### config.mk
export PLATFORM = asap7
export DESIGN_NAME = board_move_writer
export DESIGN_NICKNAME = d
export VERILOG_FILES = /design/src/rtl/board_move_writer.sv
export SDC_FILE = /design/constraint.sdc
export NUM_CORES = 1
export LEC_CHECK = 0
export ABC_AREA = 1
export BUFFER_PORTS_ARGS = -buffer_cell BUFx3_ASAP7_75t_R
export CORE_MARGIN = 1.5
export CORE_UTILIZATION = 56
export CORNER = WC
export DETAILED_ROUTE_END_ITERATION = 8
export PLACE_DENSITY = 0.82
export RECOVER_POWER = 25
export SYNTH_ARGS = -nofsm -noshare
export SYNTH_HDL_FRONTEND = slang
export SYNTH_SLANG_ARGS = --single-unit
export TNS_END_PERCENT = 50
### constraint.sdc
# times in ps, capacitances in fF
create_clock -name clk -period 410 [get_ports clk]
set_clock_uncertainty 15 [all_clocks]
set_input_delay 20.5 -clock clk [delete_from_list [all_inputs] [get_ports clk]]
set_output_delay 20.5 -clock clk [all_outputs]
set_load 5 [all_outputs]
### src/rtl/board_move_writer.sv
// Tic-tac-toe move writer: validates player moves, builds the 18-bit board word and latches the result.
// Optional per-turn timeout (timeout_pulse port, TIMEOUT_CYCLES parameter) is enabled by defining MOVE_TIMEOUT_EN.
module board_move_writer #(
    parameter bit FIRST_X = 1'b1
`ifdef MOVE_TIMEOUT_EN
    ,
    parameter int unsigned TIMEOUT_CYCLES = 500000000
`endif
) (
    input  logic        clk,
    input  logic        rst,
    input  logic        new_game,
    input  logic        move_valid,
    input  logic [3:0]  move_pos,
    input  logic        X_win,
    input  logic        O_win,
    input  logic        tie,
    output logic [17:0] board_out,
    output logic        move_ready,
    output logic        turn_x,
    output logic        move_accept,
    output logic        move_reject,
    output logic [3:0]  move_count,
    output logic        game_over,
`ifdef MOVE_TIMEOUT_EN
    output logic        timeout_pulse,
`endif
    output logic [1:0]  result
);

    typedef enum logic [1:0] {
        PLAY  = 2'd0,
        CHECK = 2'd1,
        OVER  = 2'd2
    } state_e;

    state_e      state_q, state_d;
    logic [17:0] board_q, board_d;
    logic [3:0]  count_q, count_d;
    logic        turn_x_q, turn_x_d;
    logic        accept_q, accept_d;
    logic        reject_q, reject_d;
    logic [1:0]  result_q, result_d;
    logic [15:0] occupied;
    logic [1:0]  piece;

`ifdef MOVE_TIMEOUT_EN
    localparam int unsigned TW = (TIMEOUT_CYCLES > 2) ? $clog2(TIMEOUT_CYCLES) : 1;
    logic [TW-1:0] tcnt_q, tcnt_d;
    logic          tpulse_q, tpulse_d;
`endif

    // Positions 9-15 read as occupied so a single lookup covers both illegal-move cases.
    always_comb begin
        occupied = '1;
        for (int k = 0; k < 9; k++) begin
            occupied[k] = board_q[17-2*k];
        end
    end

    always_comb begin
        // NOTE: every signal gets a default before the case so no path leaves it unassigned (no latches).
        state_d  = state_q;
        board_d  = board_q;
        count_d  = count_q;
        turn_x_d = turn_x_q;
        result_d = result_q;
        accept_d = 1'b0;
        reject_d = 1'b0;
        piece    = turn_x_q ? 2'b11 : 2'b10;
`ifdef MOVE_TIMEOUT_EN
        tcnt_d   = tcnt_q;
        tpulse_d = 1'b0;
`endif

        unique case (state_q)
            PLAY: begin
                if (move_valid && !occupied[move_pos]) begin
                    for (int k = 0; k < 9; k++) begin
                        if (move_pos == 4'(k)) begin
                            board_d[17-2*k -: 2] = piece;
                        end
                    end
                    count_d  = (count_q == 4'd9) ? count_q : count_q + 4'd1;
                    accept_d = 1'b1;
                    state_d  = CHECK;
                end else begin
                    reject_d = move_valid;
`ifdef MOVE_TIMEOUT_EN
                    if (tcnt_q == TW'(TIMEOUT_CYCLES - 1)) begin
                        turn_x_d = !turn_x_q;
                        tcnt_d   = '0;
                        tpulse_d = 1'b1;
                    end else begin
                        tcnt_d = tcnt_q + TW'(1);
                    end
`endif
                end
            end
            CHECK: begin
                state_d = OVER;
                // A full board with no win flagged is a tie even if the checker stays silent.
                if (X_win) begin
                    result_d = 2'b01;
                end else if (O_win) begin
                    result_d = 2'b10;
                end else if (tie || count_q == 4'd9) begin
                    result_d = 2'b11;
                end else begin
                    turn_x_d = !turn_x_q;
                    state_d  = PLAY;
`ifdef MOVE_TIMEOUT_EN
                    tcnt_d   = '0;
`endif
                end
            end
            OVER: begin
            end
            default: state_d = PLAY;
        endcase

        if (new_game) begin
            state_d  = PLAY;
            board_d  = '0;
            count_d  = '0;
            turn_x_d = FIRST_X;
            result_d = 2'b00;
            accept_d = 1'b0;
            reject_d = 1'b0;
`ifdef MOVE_TIMEOUT_EN
            tcnt_d   = '0;
            tpulse_d = 1'b0;
`endif
        end
    end

    // NOTE: state registers use non-blocking assignments so all flops update together at the edge.
    always_ff @(posedge clk) begin
        if (rst) begin
            state_q  <= PLAY;
            board_q  <= '0;
            count_q  <= '0;
            turn_x_q <= FIRST_X;
            result_q <= 2'b00;
            accept_q <= 1'b0;
            reject_q <= 1'b0;
`ifdef MOVE_TIMEOUT_EN
            tcnt_q   <= '0;
            tpulse_q <= 1'b0;
`endif
        end else begin
            state_q  <= state_d;
            board_q  <= board_d;
            count_q  <= count_d;
            turn_x_q <= turn_x_d;
            result_q <= result_d;
            accept_q <= accept_d;
            reject_q <= reject_d;
`ifdef MOVE_TIMEOUT_EN
            tcnt_q   <= tcnt_d;
            tpulse_q <= tpulse_d;
`endif
        end
    end

    assign board_out   = board_q;
    assign move_ready  = (state_q == PLAY);
    assign game_over   = (state_q == OVER);
    assign turn_x      = turn_x_q;
    assign move_accept = accept_q;
    assign move_reject = reject_q;
    assign move_count  = count_q;
    assign result      = result_q;
`ifdef MOVE_TIMEOUT_EN
    assign timeout_pulse = tpulse_q;
`endif

endmodule

==> results of run 1 <==
## layer usage
layer / part of all wire / routed length, um / track usage / vias up
M7: 0 / 0 / 0 / -
M6: 0 / 0 / 0 / 0
M5: 0.042 / 19 / 0.0190 / 0
M4: 0.075 / 34 / 0.0258 / 27
M3: 0.50 / 228 / 0.126 / 81
M2: 0.38 / 174 / 0.121 / 924
M1: - / - / - / 754
## worst register-to-register path, delay by kind of cell, from the launching register on
family	cells	stage delay (ps)
buf+inv	3	74
flops	1	111
compound gates	2	83
simple gates	2	102
## metrics by stage
step / setup WS (ps) / util
6_report: 24.1 / 0.716
5_1_grt: 8.32 / 0.716
4_1_cts: 24.2 / 0.721
3_5_place_dp: 36.1 / 0.686
3_3_place_gp: 36.2 / 0.686
2_1_floorplan: 22.9 / -
## synthesized netlist by cell type
master	number	area (um2)
AND2x2	12	1.05
AND2x6	1	0.175
AND3x1	3	0.262
AND4x1	2	0.204
AO21x2	1	0.102
AOI21x1	17	1.98
AOI22x1	2	0.292
BUFx12f	2	0.525
BUFx2	5	0.365
BUFx6f	4	0.583
DFFHQNx1	29	8.46
INVx1	41	1.79
INVx2	8	0.467
INVx4	1	0.0875
INVx5	1	0.102
NAND2x1	6	0.525
NAND2x2	1	0.146
NAND3x1	12	1.92
NAND3x2	1	0.292
NOR2x1	19	1.66
NOR2x2	4	0.583
NOR3x1	1	0.160
OA211x2	1	0.117
OA21x2	15	1.53
OAI21x1	15	1.75
OR2x2	1	0.0875
OR3x1	2	0.175
OR4x1	1	0.102
XOR2x2	3	0.481
## timing repair
item,CTS,global route
endpoints found under the setup margin,0,0
hold endpoints to repair,7,0
hold buffers,10,0
setup buffers,0,0
## state kept, by name, summed over array words and instances (netlist names)
name	cells
board_out	18
move_count	4
result	2
state_q	2
move_accept	1
move_reject	1
turn_x	1
## power by group
part | internal (mW) | total [mW] | switching (mW)
Clock | 0.0245 | 0.0471 | 0.0226
Sequential | 0.0665 | 0.0670 | 0.000498
Combinational | 0.00787 | 0.0206 | 0.0124
## final timing paths
path / start / end / slack [ps]
setup / recovery: move_count[0] / result[0] / 24
hold / removal: move_valid / move_reject / 14
setup reg to reg: move_count[0] / result[0] / 24
hold reg to reg: board_out[10] / board_out[10] / 79
## placed cells by master, fill, tap and decap left out, types with 4 or more instances in the layout
master	synthesis	layout
INVx1	41	41
DFFHQNx1	29	29
AOI21x1	17	17
BUFx3	0	26
OAI21x1	15	15
OA21x2	15	15
NAND3x1	12	12
INVx2	8	8
NOR2x1	19	19
NOR2x2	4	4
NAND2x1	6	6
BUFx2	5	35
AND2x2	12	12
## cell type report
cell class	instances	area, um2
Sequential cell	29	8.46
Timing Repair Buffer	57	4.61
Clock buffer	8	0.802
Inverter	51	2.45
Tap cell	48	1.40
Fill cell	255	12.4
Multi-Input combinational cell	120	13.6
## kinds of logic after synthesis
logic type             Yosys count  share of synthesized area
flip-flops                      29                      0.325
AND/OR/NAND/NOR                 66                      0.283
AO/OA/AOI/OAI                   51                      0.222
XOR/XNOR                         3                     0.0185
buffers and inverters           62                      0.151
==> out/results.ini, run 1 <==
[outcome]
status = completed

[placement]
place_congestion = 0.543
portBuffers = 39
dpl.hpwl_um = 376
dp_cells = 295
post_dp_cell_area_um2 = 30.0

[setup_path]
start_kind = flip-flop
required_ps = 468
crit_chain = INVx2 -> AND4x1 -> OA21x2 -> INVx1 -> OR2x2 -> OA21x2 -> BUFx2
worst_setup_path_end_kind = flip-flop
critPathArrivalTime_ps = 444
path_class = flip-flop to flip-flop
max_stage_delay_ps = 111
cp.depth = 7
path_common_cell = OA21x2
critPathMaxFanout = 4
path_buf_inv = 3
cp_slowest_cell = DFFHQNx1
path_delay_family = flip-flops
reg2regPathDepth = 7

[detailed_routing]
drtIter0Drc = 12
wirelength_um = 456
ant_nets = 0
via_count = 1786
dr.pass1.iters = 4
wl_per_cell_um = 1.46
vias_per_cell = 5.71
drcViolationCount = 0

[cts]
clock_latency_ps = 76
cts_num_sinks = 29
clkTransAtPathRegs_ps = 43
clockBufferDepth = 2
cts_tree = built
ctsHtreeMaxLevel = 2
numCtsBuffers = 5
cts_root_buffer = BUFx2
cts_resized = 0

[timing]
relSlewSlack = 0.324
fin_crit_ps = 386
setup_tns_ps = 0
finalHoldViolCount = 0
fmax_mhz = 2590
grt_setup_unrepaired = false
hold_ws_ps = 14.4
post-route-period-util = 0.941
slew_viol_final = 0
setup_violations = 0
worstMarginPinSlew_ps = 216

[grt]
grt_overflow = 0
grt_pass1_wl_um = 765
grt.total_usage = 0.0605
first_global_vias = 1733
grt_max_degree = 14

[power]
total_power_mw = 0.135
peakVddDrop_uv = 1070
cellLeakagePower_nw = 423
p_per_area_mw_per_mm2 = 4300

[floorplan]
fp.dieH_um = 9.81
fp-row-count = 24
die_w_um = 9.81
coreArea_um2 = 43.7
dieArea_um2 = 96.3
num_io_pins = 40
initial_utilization = 0.594

[logic_synthesis]
synth.distinct_cells = 29
synth_area_per_cell_um2 = 0.123
synth_seq_area_share = 0.325
synth_cells = 211
synth_fp_nets = 222
synth_area_um2 = 26.0
synth_seq_cells = 29
yosys_warnings = 1

[finish]
stdcell_area_um2 = 31.3
final_net_count = 275
final_cell_count_no_fill = 313
drive_above_1_share = 0.434
syn_to_final_growth_pct = 20.5
diodes = 0

[hold_path]
hp-class = primary input to flip-flop
hold_depth = 3

[job]
maxCapViolCount = 0

(Power assumes the default switching activity.)
==> run 2: changes to the inputs <==
Settings changed: CORE_ASPECT_RATIO set to 1.2.
==> out/results.ini, run 2 (synthesis results as in run 1) <==
[timing]
post-route-period-util = 0.961  ; +0.0194
slew_viol_final = 0  ; unchanged
setup_violations = 0  ; unchanged
finalHoldViolCount = 0  ; unchanged
fmax_mhz = 2540  ; -2.0%
grt_setup_unrepaired = false
worstMarginPinSlew_ps = 126  ; -90.0 ps
hold_ws_ps = 5.48  ; -8.95 ps
setup_tns_ps = 0  ; unchanged
fin_crit_ps = 394  ; +7.95 ps
relSlewSlack = 0.605  ; +0.281

[setup_path]
path_class = flip-flop to flip-flop
startpoint = board_out[7]
crit_chain = INVx2 -> NAND2x1 -> AOI21x1 -> OAI21x1 -> NAND2x1 -> NOR3x1 -> BUFx2 -> NAND3x1 -> AOI21x1
worst_setup_path_end_kind = flip-flop
path_delay_family = simple AND/OR/NAND/NOR gates
path_buf_inv = 2  ; -1
max_stage_delay_ps = 97  ; -14 ps
start_kind = flip-flop
r2r-start = board_out[7]
cp_slowest_cell = DFFHQNx1
critPathArrivalTime_ps = 428  ; -15 ps
critPathMaxFanout = 5  ; +1
required_ps = 444  ; -23 ps

[cts]
clock_latency_ps = 73  ; -3 ps
cts_tree = built
cts_root_buffer = BUFx2
clkTransAtPathRegs_ps = 41  ; -2 ps
numCtsBuffers = 5  ; unchanged
postCtsSetupBuffers = 0  ; unchanged
cts_num_sinks = 29  ; unchanged
clockBufferDepth = 2  ; unchanged
ctsHtreeMaxLevel = 2  ; unchanged

[detailed_routing]
drcViolationCount = 0  ; unchanged
dr.pass1.iters = 2  ; -2
wirelength_um = 456  ; unchanged
ant_nets = 0  ; unchanged
vias_per_cell = 5.63  ; -1.3%
via_count = 1763  ; -1.3%
drtIter0Drc = 24  ; +12
wl_per_cell_um = 1.46  ; unchanged

[finish]
diodes = 0  ; unchanged
final_net_count = 270  ; -1.8%
syn_to_final_growth_pct = 19.1
largest_register_ffs = 18  ; unchanged
drive_above_1_share = 0.421  ; -0.0131
mostFrequentLayoutCells = 41 x INVx1, 30 x BUFx2, 29 x DFFHQNx1
layout_commonest_cell = INVx1

[floorplan]
fp.dieH_um = 10.5  ; +6.6%
die_w_um = 9.22  ; -6.1%
fp-row-count = 27  ; +13%
coreArea_um2 = 44.9  ; +2.6%
num_io_pins = 40  ; unchanged
dieArea_um2 = 96.4  ; +0.16%
initial_utilization = 0.579  ; -0.0150

[placement]
portBuffers = 39  ; unchanged
place_congestion = 0.510  ; -6.1%
dpl.hpwl_um = 374  ; -0.51%

[outcome]
status = completed

[grt]
grt_max_degree = 17  ; +3
grt_pass1_wl_um = 770  ; +0.65%
grt_overflow = 0  ; unchanged
first_global_vias = 1780  ; +2.7%
grt.total_usage = 0.0606  ; +0.0000728

[power]
p_seq_frac = 0.542  ; +0.045
pwr-share-comb = 0.163  ; +0.010
peakVddDrop_uv = 886  ; -18%
cellLeakagePower_nw = 414  ; -2.0%
p_per_area_mw_per_mm2 = 4000  ; -7.1%
p_sw_mw = 0.0343  ; -3.3%
switching_share = 0.277  ; +0.0139
pwr-share-clk = 0.295  ; -0.055
internal_power_mw = 0.0890  ; -10%

[hold_path]
min-delay-start = move_pos[3]
hp-class = primary input to flip-flop

[job]
maxCapViolCount = 0  ; unchanged

run 2: power groups by stage:
stage | clock (mW) | combinational, mW | sequential [mW]
detailed placement | 0 | 0.0198 | 0.0699
global placement | 0 | 0.0197 | 0.0699
global route | 0.0387 | 0.0211 | 0.0671
finish | 0.0365 | 0.0202 | 0.0671
CTS | 0.0368 | 0.0204 | 0.0671
floorplan | 0 | 0.0168 | 0.0698
run 2: what timing repair did:
action / in CTS / in global routing
hold buffers: 6 / 0
endpoints found under the hold margin: 5 / 0
endpoints found under the setup margin: 0 / 0
resized for setup: 0 / 0
run 2: per-layer routing:
metal,global-route usage,share of wire,wire length (um)
M7,0,0,0
M4,0.0282,0.079,36
M3,0.131,0.52,235
M2,0.112,0.36,165
M5,0.0221,0.039,18
M6,0,0,0
run 2: worst min-delay path: stages:
cell	delay (ps)
BUFx3	28
AND4x1	32
OA21x2	37
run 2: area by class of cell:
type | count | area, um2
Sequential cell | 29 | 8.46
Inverter | 51 | 2.45
Fill cell | 255 | 13.9
Clock buffer | 7 | 0.554
Timing Repair Buffer | 52 | 4.32
Multi-Input combinational cell | 120 | 13.6
Tap cell | 54 | 1.57
run 2: worst paths after layout:
kind,to,slack [ps],cells after the start
setup reg to reg,move_count[2],16,9
hold reg to reg,board_out[10],78,3
hold / removal,board_out[1],5,3
setup / recovery,move_count[2],16,9
run 2: per-stage QoR:
stage	total power [mW]	area, um2	utilization	worst slack, ps	instances
floorplan	0.0866	26.0	-	22.9	211
global placement	0.0896	30.2	0.672	29.8	300
detailed placement	0.0896	30.2	0.672	24.5	300
CTS	0.124	31.1	0.694	18.2	313
global route	0.127	31.0	0.690	2.20	313
finish	0.124	31.0	0.690	16.2	313
